--- src/rtl/taillight_seq_pkg.sv ---
// Shared light-state codes, lamp pattern constants and the sequential sweep table
// for the tail-light sequencer.
package taillight_seq_pkg;

  typedef enum logic [2:0] {
    IDLE      = 3'd0,
    HZRD      = 3'd1,
    BRK       = 3'd2,
    SIG_L     = 3'd3,
    SIG_R     = 3'd4,
    BRK_SIG_L = 3'd5,
    BRK_SIG_R = 3'd6
  } light_state_e;

  localparam logic [2:0] PAT_OFF = '0;
  localparam logic [2:0] PAT_ON  = '1;

  // Bit0 is the inner lamp, so the sweep fills from the inside outwards.
  function automatic logic [2:0] sweep(input logic [1:0] phase);
    case (phase)
      2'd0:    sweep = 3'b000;
      2'd1:    sweep = 3'b001;
      2'd2:    sweep = 3'b011;
      default: sweep = 3'b111;
    endcase
  endfunction

endpackage

--- src/rtl/taillight_seq_tick_gen.sv ---
// Animation prescaler: counts TICK_DIV clocks and flags the last count of each period.
// The flag is combinational so the owner can update its registers on that same edge.
module tick_gen #(
  parameter int unsigned TICK_DIV = 12_500_000,
  parameter int unsigned CNT_W    = 24
) (
  input  logic clk,
  input  logic rst,
  input  logic clr,
  output logic tick
);

  localparam logic [CNT_W-1:0] LAST = CNT_W'(TICK_DIV - 1);

  logic [CNT_W-1:0] r_cnt;
  logic             w_last;

  assign w_last = (r_cnt == LAST);
  // A state change restarts the period, so it also masks a coincident terminal count.
  assign tick   = w_last && !clr;

  always_ff @(posedge clk) begin
    if (rst || clr || w_last) begin
      r_cnt <= '0;
    end else begin
      r_cnt <= r_cnt + 1'b1;
    end
  end

endmodule

--- src/rtl/taillight_seq.sv ---
// Tail-light sequencer: registers the light-state code, runs the animation phase
// and drives the registered left/right lamp banks.
module taillight_seq
  import taillight_seq_pkg::*;
#(
  parameter int unsigned TICK_DIV = 12_500_000,
  parameter int unsigned CNT_W    = 24
) (
  input  logic       clk,
  input  logic       rst,
  input  logic [2:0] next_state,
  output logic [2:0] current_state,
  output logic       step,
  output logic [2:0] lamp_l,
  output logic [2:0] lamp_r
);

  logic       w_change;
  logic       w_tick;
  logic [1:0] r_phase;
  logic [2:0] w_lamp_l;
  logic [2:0] w_lamp_r;

  assign w_change = (next_state != current_state);

  tick_gen #(
    .TICK_DIV (TICK_DIV),
    .CNT_W    (CNT_W)
  ) u_tick_gen (
    .clk  (clk),
    .rst  (rst),
    .clr  (w_change),
    .tick (w_tick)
  );

  always_comb begin
    w_lamp_l = PAT_OFF;
    w_lamp_r = PAT_OFF;
    case (current_state)
      HZRD: begin
        w_lamp_l = r_phase[0] ? PAT_ON : PAT_OFF;
        w_lamp_r = r_phase[0] ? PAT_ON : PAT_OFF;
      end
      BRK: begin
        w_lamp_l = PAT_ON;
        w_lamp_r = PAT_ON;
      end
      SIG_L:     w_lamp_l = sweep(r_phase);
      SIG_R:     w_lamp_r = sweep(r_phase);
      BRK_SIG_L: begin
        w_lamp_l = sweep(r_phase);
        w_lamp_r = PAT_ON;
      end
      BRK_SIG_R: begin
        w_lamp_l = PAT_ON;
        w_lamp_r = sweep(r_phase);
      end
      default: begin
        w_lamp_l = PAT_OFF;
        w_lamp_r = PAT_OFF;
      end
    endcase
  end

  always_ff @(posedge clk) begin
    if (rst) begin
      current_state <= IDLE;
      r_phase       <= '0;
      step          <= 1'b0;
      lamp_l        <= PAT_OFF;
      lamp_r        <= PAT_OFF;
    end else begin
      current_state <= next_state;
      lamp_l        <= w_lamp_l;
      lamp_r        <= w_lamp_r;
      if (w_change) begin
        r_phase <= '0;
        step    <= 1'b0;
      end else begin
        step <= w_tick;
        if (w_tick) r_phase <= r_phase + 2'd1;
      end
    end
  end

endmodule

--- config.mk ---
export PLATFORM = ihp-sg13g2
export DESIGN_NAME = taillight_seq
export DESIGN_NICKNAME = d
export VERILOG_FILES = /design/src/rtl/taillight_seq_pkg.sv /design/src/rtl/taillight_seq_tick_gen.sv /design/src/rtl/taillight_seq.sv
export SDC_FILE = /design/constraint.sdc
export NUM_CORES = 1
export LEC_CHECK = 0
export BUFFER_PORTS_ARGS = -buffer_cell sg13g2_buf_2
export CAP_MARGIN = 10
export CORE_UTILIZATION = 35
export DETAILED_ROUTE_END_ITERATION = 10
export SLEW_MARGIN = 20
export SYNTH_ARGS = -nofsm -noshare
export SYNTH_HDL_FRONTEND = slang
export SYNTH_SLANG_ARGS = --single-unit
--- constraint.sdc ---
create_clock -name clk -period 1.84 [get_ports clk]
set_clock_uncertainty 0.1 [all_clocks]
set_input_delay 0 -clock clk [delete_from_list [all_inputs] [get_ports clk]]
set_output_delay 0 -clock clk [all_outputs]
set_load 0.01 [all_outputs]
==> results of run 1 <==
cells in the mapped netlist:
master | number | share of area
nor2_1 | 27 | 0.060
buf_8 | 3 | 0.022
nand2_1 | 12 | 0.027
nand4_1 | 10 | 0.033
a221oi_1 | 2 | 0.0088
nor2_2 | 6 | 0.020
tiehi | 1 | 0.0022
and4_1 | 1 | 0.0044
nor4_1 | 2 | 0.0066
xor2_1 | 17 | 0.075
nor4_2 | 2 | 0.013
dfrbpq_1 | 36 | 0.54
o21ai_1 | 3 | 0.0083
nand2b_1 | 2 | 0.0055
nand2b_2 | 1 | 0.0044
a21oi_1 | 2 | 0.0055
and3_1 | 2 | 0.0077
or4_1 | 3 | 0.013
mux2_1 | 1 | 0.0055
nand3_1 | 8 | 0.022
inv_1 | 7 | 0.012
nor3_1 | 6 | 0.017
nor2b_1 | 5 | 0.014
or2_1 | 3 | 0.0083
and2_1 | 4 | 0.011
buf_1 | 3 | 0.0066
xnor2_1 | 9 | 0.040
a21o_1 | 1 | 0.0039
buf_2 | 1 | 0.0028
nand3b_1 | 1 | 0.0039
worst paths after layout:
path                   startpoint                   end  cells after the start
max reg2reg   u_tick_gen.r_cnt[0]  u_tick_gen.r_cnt[21]                      6
max           u_tick_gen.r_cnt[0]  u_tick_gen.r_cnt[21]                      6
min          u_tick_gen.r_cnt[17]                  step                      2
min reg2reg  u_tick_gen.r_cnt[17]                  step                      2
worst max-delay path: stages (launching register included):
cell,delay (ps)
dfrbpq_1,240
nand4_1,210
nor4_2,340
buf_2,210
nand4_1,140
xor2_1,130
nor2_1,60
cells by family after synthesis:
family	share of synthesized area
simple gates	0.270
flops	0.538
xor+xnor	0.115
buf+inv	0.0426
compound gates	0.0265
mux	0.00553
other cells	0.00221
power breakdown:
group	switching (mW)	internal (mW)
logic	0.0309	0.0272
registers	0.00472	1.07
clock network	0.180	0.185
total	0.216	1.28
state kept, by name (all words and copies together) (netlist names):
register and flops:
lamp_l 3, r_phase 2, step 1, current_state 3, lamp_r 3, u_tick_gen.r_cnt 24
metrics by stage:
step	utilization	instances	hold WS (ps)	setup slack, ps	area [µm²]
2_1_floorplan	-	216	-47.2	566	3530
3_3_place_gp	0.395	229	66.1	357	3610
3_5_place_dp	0.395	229	66.5	328	3610
4_1_cts	0.425	249	212	299	3870
5_1_grt	0.425	249	219	175	3870
6_report	0.425	249	220	299	3870
layer usage:
layer,GRT usage,routed length (µm),part of all wire,up-vias
Metal5,0,0,0,-
Metal4,0,21,0.0047,0
Metal3,0.0591,1890,0.42,8
Metal2,0.108,2550,0.57,566
Metal1,-,-,-,736
cells in the final DEF (no fill, tap or decap), drive strengths merged, types with 4 or more instances in the layout:
master,n
xor2,17
nand3,8
dfrbpq,36
xnor2,9
and2,4
nand4,10
inv,11
nor3,6
buf,29
nor4,4
nor2,33
dlygate4sd3,7
nor2b,5
tiehi,36
nand2,12
what timing repair did:
action / CTS / global route
endpoints found under the setup margin: 0 / 0
hold endpoints to repair: 8 / 0
hold buffers: 7 / 0
final cells by class:
type | count | share of cell area
inverter | 7 | 0.00984
clock buffer | 9 | 0.0337
clock inverter | 4 | 0.00562
sequential | 36 | 0.455
tie | 36 | 0.0675
timing repair buffer | 27 | 0.0740
multi-input combinational | 130 | 0.354
==> flow_summary.json, run 1 <==
{
  "initial_core_util": 0.360,
  "vias": 1310,
  "detail-route-antenna-nets": 0,
  "routed_wl_um": 4460,
  "arrival_ps": 1540,
  "antenna_found_initial": 0,
  "cp_data_required_time_ps": 1840,
  "cts.htree.levels": 3,
  "fmax_ghz": 0.649,
  "cp-start-kind": "register",
  "slew_violations": 0,
  "hold_violations": 0,
  "cp-end-kind": "register",
  "coreArea_mm2": 0.00912,
  "min_path_type": "reg -> reg",
  "synth.distinct_cells": 30,
  "path_clk_slew_ps": 40,
  "regArea_mm2": 0.00176,
  "maxCapViolations": 0,
  "outcome": "completed",
  "grt_pass1_wl_um": 7600,
  "setup_violations": 0,
  "grt-ovfl-total": 0,
  "cts_made_buffers": 9,
  "drive_gt1_frac": 0.133,
  "rsz0062_at_grt": "no",
  "p_leak_nw": 340,
  "viasPerCell": 5.26,
  "synth_cells": 181,
  "nNetsFinal": 252,
  "cts_setup_buffers": 0,
  "core.rowCount": 25,
  "dp_hpwl_um": 3280,
  "syn_to_final_growth_pct": 18.0,
  "track_usage": 0.0401,
  "grt_pass1_vias": 1344,
  "finalSetupTns_ps": 0,
  "drt_first_iter_violations": 88,
  "drtPass1Iterations": 4,
  "worstSkewPairLatency_ps": 220,
  "synth-seq-cells": 36,
  "cts_tree": "built",
  "syn_area_per_cell_um2": 18.1,
  "multiInputGateArea_mm2": 0.00137,
  "yosysSeqAreaShare": 0.538,
  "finalCritPeriodShare": 0.838,
  "grt_max_degree": 9,
  "fillers": 562,
  "die_w_um": 132,
  "clock-sinks": 36,
  "ys.warnings.count": 1,
  "maxSlewHeadroom": 0.872,
  "cts_max_path_buffers": 2,
  "worst_pin_slew_ps": 322,
  "io_pins": 15,
  "root_buffer": "buf_4",
  "tap_cells": 0,
  "powerDensity_mw_per_mm2": 386,
  "ctsResizeCount": 0,
  "die_area_mm2": 0.0174,
  "r2r_setup_slack_ps": 300,
  "power_mw": 1.50,
  "synth_area_mm2": 0.00328,
  "n_antenna_cell": 0,
  "wire_per_inst_um": 17.9,
  "max-vdd-ir-drop_mv": 2.27,
  "die_h_um": 132,
  "drc_errors": 0,
  "crit_fanout": 8,
  "drv_fanout": 0,
  "path_class": "reg -> reg",
  "io_buffer_count": 14,
  "min_period_ps": 1540,
  "routabilityCongestion": 0.436
}
No activity file was read; power rests on OpenSTA's default activity.
==> inputs of run 2 (changes only) <==
Clock period 1.84 ns to 1.61 ns, I/O delays scaled along.
==> run 2 against run 1 <==
Total power rose by 14%. Sequential share of layout area fell by 0.15 points. First-iteration DRC count fell by 44%. Utilization rose by 0.14 points. Largest power group unchanged. Critical path depth did not move. Critical path type unchanged. Combinational power rose by 14%. Register-to-register slack got worse by 140 ps. Worst hold slack improved by 4.2 ps.
==> flow_summary.json, run 2 (synthesis gave the netlist of run 1 again) <==
{
  "outcome": "completed",
  "cts_tree": "built",
  "finalCritPeriodShare": 0.899,
  "finalSetupTns_ps": 0,
  "track_usage": 0.0389,
  "ctsResizeCount": 0,
  "nNetsFinal": 254,
  "cp_top_family": "simple AND/OR/NAND/NOR gates",
  "vias": 1322,
  "gr-usage-metal4": 0,
  "worst_slack_ps": 163,
  "die_area_mm2": 0.0174,
  "place_worst_setup_slack_ps": 175,
  "cts_max_path_buffers": 2,
  "metal4_wirelength_um": 57,
  "slew_violations": 0,
  "die_w_um": 132,
  "arrival_ps": 1450,
  "maxCapViolations": 0,
  "drive_gt1_frac": 0.127,
  "cp-start-kind": "register",
  "grt-ovfl-total": 0,
  "die_h_um": 132,
  "worst_pin_slew_ps": 199,
  "crit_fanout": 8,
  "multiInputGateArea_mm2": 0.00137,
  "cts_setup_buffers": 0,
  "cp_data_required_time_ps": 1620,
  "max-vdd-ir-drop_mv": 2.11,
  "syn_to_final_growth_pct": 18.4,
  "maxSlewHeadroom": 0.921,
  "n_antenna_cell": 0,
  "drt_first_iter_violations": 49,
  "min_path_type": "in -> reg",
  "wire_per_inst_um": 17.5,
  "top_register": "u_tick_gen.r_cnt",
  "metal3_usage": 0.0573,
  "metal3WireLength_um": 1850,
  "cp-end-kind": "register",
  "min_period_ps": 1450,
  "worst-path-buf-inv": 1,
  "crit_top_cell": "nand4_1",
  "root_buffer": "buf_4",
  "grt_pass1_vias": 1328,
  "r2r_setup_slack_ps": 160,
  "cp.depth": 6,
  "initial_core_util": 0.360,
  "mostFrequentLayoutCells": "dfrbpq_1 (36), tiehi (36), nor2_1 (27), xor2_1 (17), buf_2 (14)",
  "crit_slowest_cell": "dfrbpq_1",
  "dp_hpwl_um": 3300,
  "wl_metal2_um": 2490,
  "grt_max_degree": 9,
  "worstHoldPathCells": 3,
  "worstSkewPairLatency_ps": 230,
  "viasPerCell": 5.27,
  "largest_reg_flops": 24,
  "crit_path_max_incr_delay_ps": 240,
  "drv_fanout": 0,
  "hold_violations": 0,
  "setup_violations": 0,
  "cts.htree.levels": 3,
  "core.rowCount": 25,
  "coreArea_mm2": 0.00912,
  "powerDensity_mw_per_mm2": 440,
  "io_pins": 15,
  "rsz0062_at_grt": "no",
  "cts_made_buffers": 9,
  "path_clk_slew_ps": 40,
  "fmax_ghz": 0.691,
  "fillers": 571,
  "drc_errors": 0,
  "io_buffer_count": 14,
  "grt_pass1_wl_um": 7390,
  "tap_cells": 0,
  "regArea_mm2": 0.00176,
  "drtPass1Iterations": 4,
  "detail-route-antenna-nets": 0,
  "metal2_usage": 0.104,
  "routed_wl_um": 4400,
  "clock-sinks": 36,
  "p_leak_nw": 336,
  "routabilityCongestion": 0.436,
  "path_class": "reg -> reg",
  "antenna_found_initial": 0,
  "reg2regPathDepth": 6,
  "crit_chain": "nand4_1 -> nor4_2 -> buf_1 -> nand4_1 -> xor2_1 -> nor2_1",
  "busiest_layer": "Metal2"
}
==> run 2: changes by cell type in the layout (fill, tap and decap cells not counted) <==
cell   before  now
buf_2      15   14
buf_1       5    8
==> run 2: report_power, final <==
part | total, mW | internal [mW] | switching (mW)
Sequential | 1.23 | 1.22 | 0.00548
Clock | 0.418 | 0.212 | 0.206
Combinational | 0.0664 | 0.0311 | 0.0353
Total | 1.71 | 1.46 | 0.247
==> run 2: path summary, 6_finish.rpt <==
path,start,end
hold reg to reg,u_tick_gen.r_cnt[11],u_tick_gen.r_cnt[11]
setup reg to reg,u_tick_gen.r_cnt[0],u_tick_gen.r_cnt[21]
hold / removal,rst,lamp_l[1]
setup / recovery,u_tick_gen.r_cnt[0],u_tick_gen.r_cnt[21]
==> run 2: worst min-delay path, stage by stage <==
cell and delay [ps]:
dlygate4sd3_1 350, buf_2 120, nor2_1 50
==> run 2: per-stage QoR <==
step	instance area [µm²]	std cells	hold slack (ps)	power [mW]	util
after floorplan	3530	216	-47.2	1.28	-
after global placement	3620	231	67.1	1.29	0.397
after detailed placement	3620	231	68.8	1.29	0.397
after CTS	3880	251	209	1.72	0.426
after global routing	3880	251	206	1.77	0.426
final	3880	251	225	1.71	0.426
==> run 2: final cells by class <==
class / count / share of cell area
Inverter: 7 / 0.00981
Multi-Input combinational cell: 130 / 0.353
Sequential cell: 36 / 0.454
Timing Repair Buffer: 29 / 0.0771
Clock buffer: 9 / 0.0336
Clock inverter: 4 / 0.00560
Tie cell: 36 / 0.0673
==> run 2: routing by layer <==
metal / vias up / share of wire
Metal5: - / 0
Metal4: 0 / 0.013
Metal3: 11 / 0.42
Metal2: 570 / 0.57
Metal1: 741 / -
==> run 2: timing repair <==
action	in CTS	in global routing
hold endpoints to repair	8	0
setup endpoints to repair	0	0
hold buffers	7	0
==> inputs of run 3 (changes only) <==
Settings changed: MAX_ROUTING_LAYER set to Metal4, PLACE_DENSITY_LB_ADDON set to 0.15.
==> run 3 against run 2 <==
Wire length up 2.5%. Clock power about the same. Die area unchanged. Sequential share of layout area down 0.085 points. Critical path depth unchanged. Design area up 0.19%. Total power about the same. Utilization up 0.080 points. First-iteration DRC count up 110%. Non-clock buffer count up 1. Clock-buffer cell count unchanged. Via count down 1.4%.
==> flow_summary.json, run 3 (synthesis gave the netlist of run 1 again) <==
{
  "fmax_ghz": 0.720,
  "grt_pass1_vias": 1392,
  "syn_to_final_growth_pct": 18.6,
  "maxSlewHeadroom": 0.922,
  "track_usage": 0.0553,
  "largest_reg_flops": 24,
  "design_area_mm2": 0.00389,
  "grt_max_degree": 9,
  "min_to": "lamp_l[1]",
  "maxCapViolations": 0,
  "worst_pin_slew_ps": 197,
  "vias": 1304,
  "multiInputGateArea_mm2": 0.00137,
  "dp_hpwl_um": 3310,
  "cts_max_path_buffers": 2,
  "io_buffer_count": 14,
  "routabilityCongestion": 0.533,
  "initial_core_util": 0.360,
  "crit_path_max_incr_delay_ps": 240,
  "io_pins": 15,
  "outcome": "completed",
  "setup_violations": 0,
  "setup.worst_path.start": "u_tick_gen.r_cnt[0]",
  "cts_setup_buffers": 0,
  "detail-route-antenna-nets": 0,
  "finalCritPeriodShare": 0.863,
  "r2r_setup_slack_ps": 220,
  "top_register": "u_tick_gen.r_cnt",
  "worstSkewPairLatency_ps": 230,
  "cp-start-kind": "register",
  "reg2reg_from": "u_tick_gen.r_cnt[0]",
  "drv_fanout": 0,
  "grt-ovfl-total": 0,
  "root_buffer": "buf_4",
  "cp-end-kind": "register",
  "fillers": 572,
  "drtPass1Iterations": 4,
  "min_period_ps": 1390,
  "mostFrequentLayoutCells": "dfrbpq_1 (36), tiehi (36), nor2_1 (27), xor2_1 (17), buf_2 (14)",
  "arrival_ps": 1390,
  "tap_cells": 0,
  "cts_made_buffers": 9,
  "reg2regPathDepth": 6,
  "cts.htree.levels": 3,
  "worstHoldPathCells": 3,
  "min_path_type": "in -> reg",
  "rsz0062_at_grt": "no",
  "drc_errors": 0,
  "cp_data_required_time_ps": 1610,
  "nNetsFinal": 255,
  "die_area_mm2": 0.0174,
  "dpl_cell_area_mm2": 0.00363,
  "place_worst_setup_slack_ps": 227,
  "cts_tree": "built",
  "crit_chain": "nand4_1 -> nor4_2 -> buf_1 -> nand4_1 -> xor2_1 -> nor2_1",
  "drive_gt1_frac": 0.127,
  "fin_hold_ws_ps": 215,
  "drt_first_iter_violations": 104,
  "worst_slack_ps": 221,
  "grt_pass1_wl_um": 7560,
  "max-vdd-ir-drop_mv": 5.03,
  "hold_path.startpoint": "rst",
  "powerDensity_mw_per_mm2": 440,
  "wire_per_inst_um": 17.9,
  "viasPerCell": 5.17,
  "path_clk_slew_ps": 40,
  "n_antenna_cell": 0,
  "core.rowCount": 25,
  "die_h_um": 132,
  "routed_wl_um": 4510,
  "crit_fanout": 8,
  "reg2reg_to": "u_tick_gen.r_cnt[21]",
  "regArea_mm2": 0.00176,
  "cp_top_family": "simple AND/OR/NAND/NOR gates",
  "antenna_found_initial": 0,
  "crit_slowest_cell": "dfrbpq_1",
  "clock-sinks": 36,
  "finalSetupTns_ps": 0,
  "die_w_um": 132,
  "worst-path-buf-inv": 1,
  "coreArea_mm2": 0.00912,
  "crit_top_cell": "nand4_1",
  "path_class": "reg -> reg",
  "slew_violations": 0,
  "p_leak_nw": 337,
  "power_mw": 1.71,
  "hold_violations": 0
}
==> run 3: changes by cell type in the layout (fill, tap and decap cells not counted) <==
cell   delta
buf_1     +1
==> run 3: worst min-delay path, delay by kind of cell <==
kind | cells | cell delay [ps]
buf+inv | 2 | 450
simple gates | 1 | 50
==> run 3: repair_timing <==
item / CTS / global route
hold buffers: 7 / 0
endpoints found under the hold margin: 8 / 0
resized for setup: 0 / 0
setup endpoints to repair: 0 / 0
==> run 3: worst max path at each step <==
stage / end / slack (ps) / cells after the start
floorplan: u_tick_gen.r_cnt[19] / 340 / 6
global placement: u_tick_gen.r_cnt[16] / 230 / 6
detailed placement: u_tick_gen.r_cnt[16] / 230 / 6
CTS: u_tick_gen.r_cnt[16] / 210 / 6
global route: u_tick_gen.r_cnt[21] / 60 / 6
finish: u_tick_gen.r_cnt[21] / 220 / 6
==> run 3: power by group <==
part | switching (mW) | internal [mW]
clock network | 0.207 | 0.212
registers | 0.00611 | 1.22
logic | 0.0348 | 0.0314
total | 0.248 | 1.46
==> run 3: per-stage QoR <==
stage	std cells	util
after floorplan	216	-
after CTS	252	0.427
after detailed placement	232	0.398
after global placement	232	0.398
final	252	0.427
after global routing	252	0.427
==> run 3: routing by layer <==
layer   track usage  routed length, µm  vias to the layer above  share of wire
Metal1            -                  -                      735              -
Metal5            -                  0                        -              0
Metal2       0.0941               2350                      556           0.52
Metal4            0                 44                        0         0.0098
Metal3       0.0677               2120                       13           0.47
==> run 3: cell type report <==
type | instances | share of cell area
flip-flops and latches | 36 | 0.453
tie cells | 36 | 0.0671
multi-input cells | 130 | 0.352
clock inverters | 4 | 0.00559
clock buffers | 9 | 0.0336
repair buffers | 30 | 0.0788
inverters | 7 | 0.00979
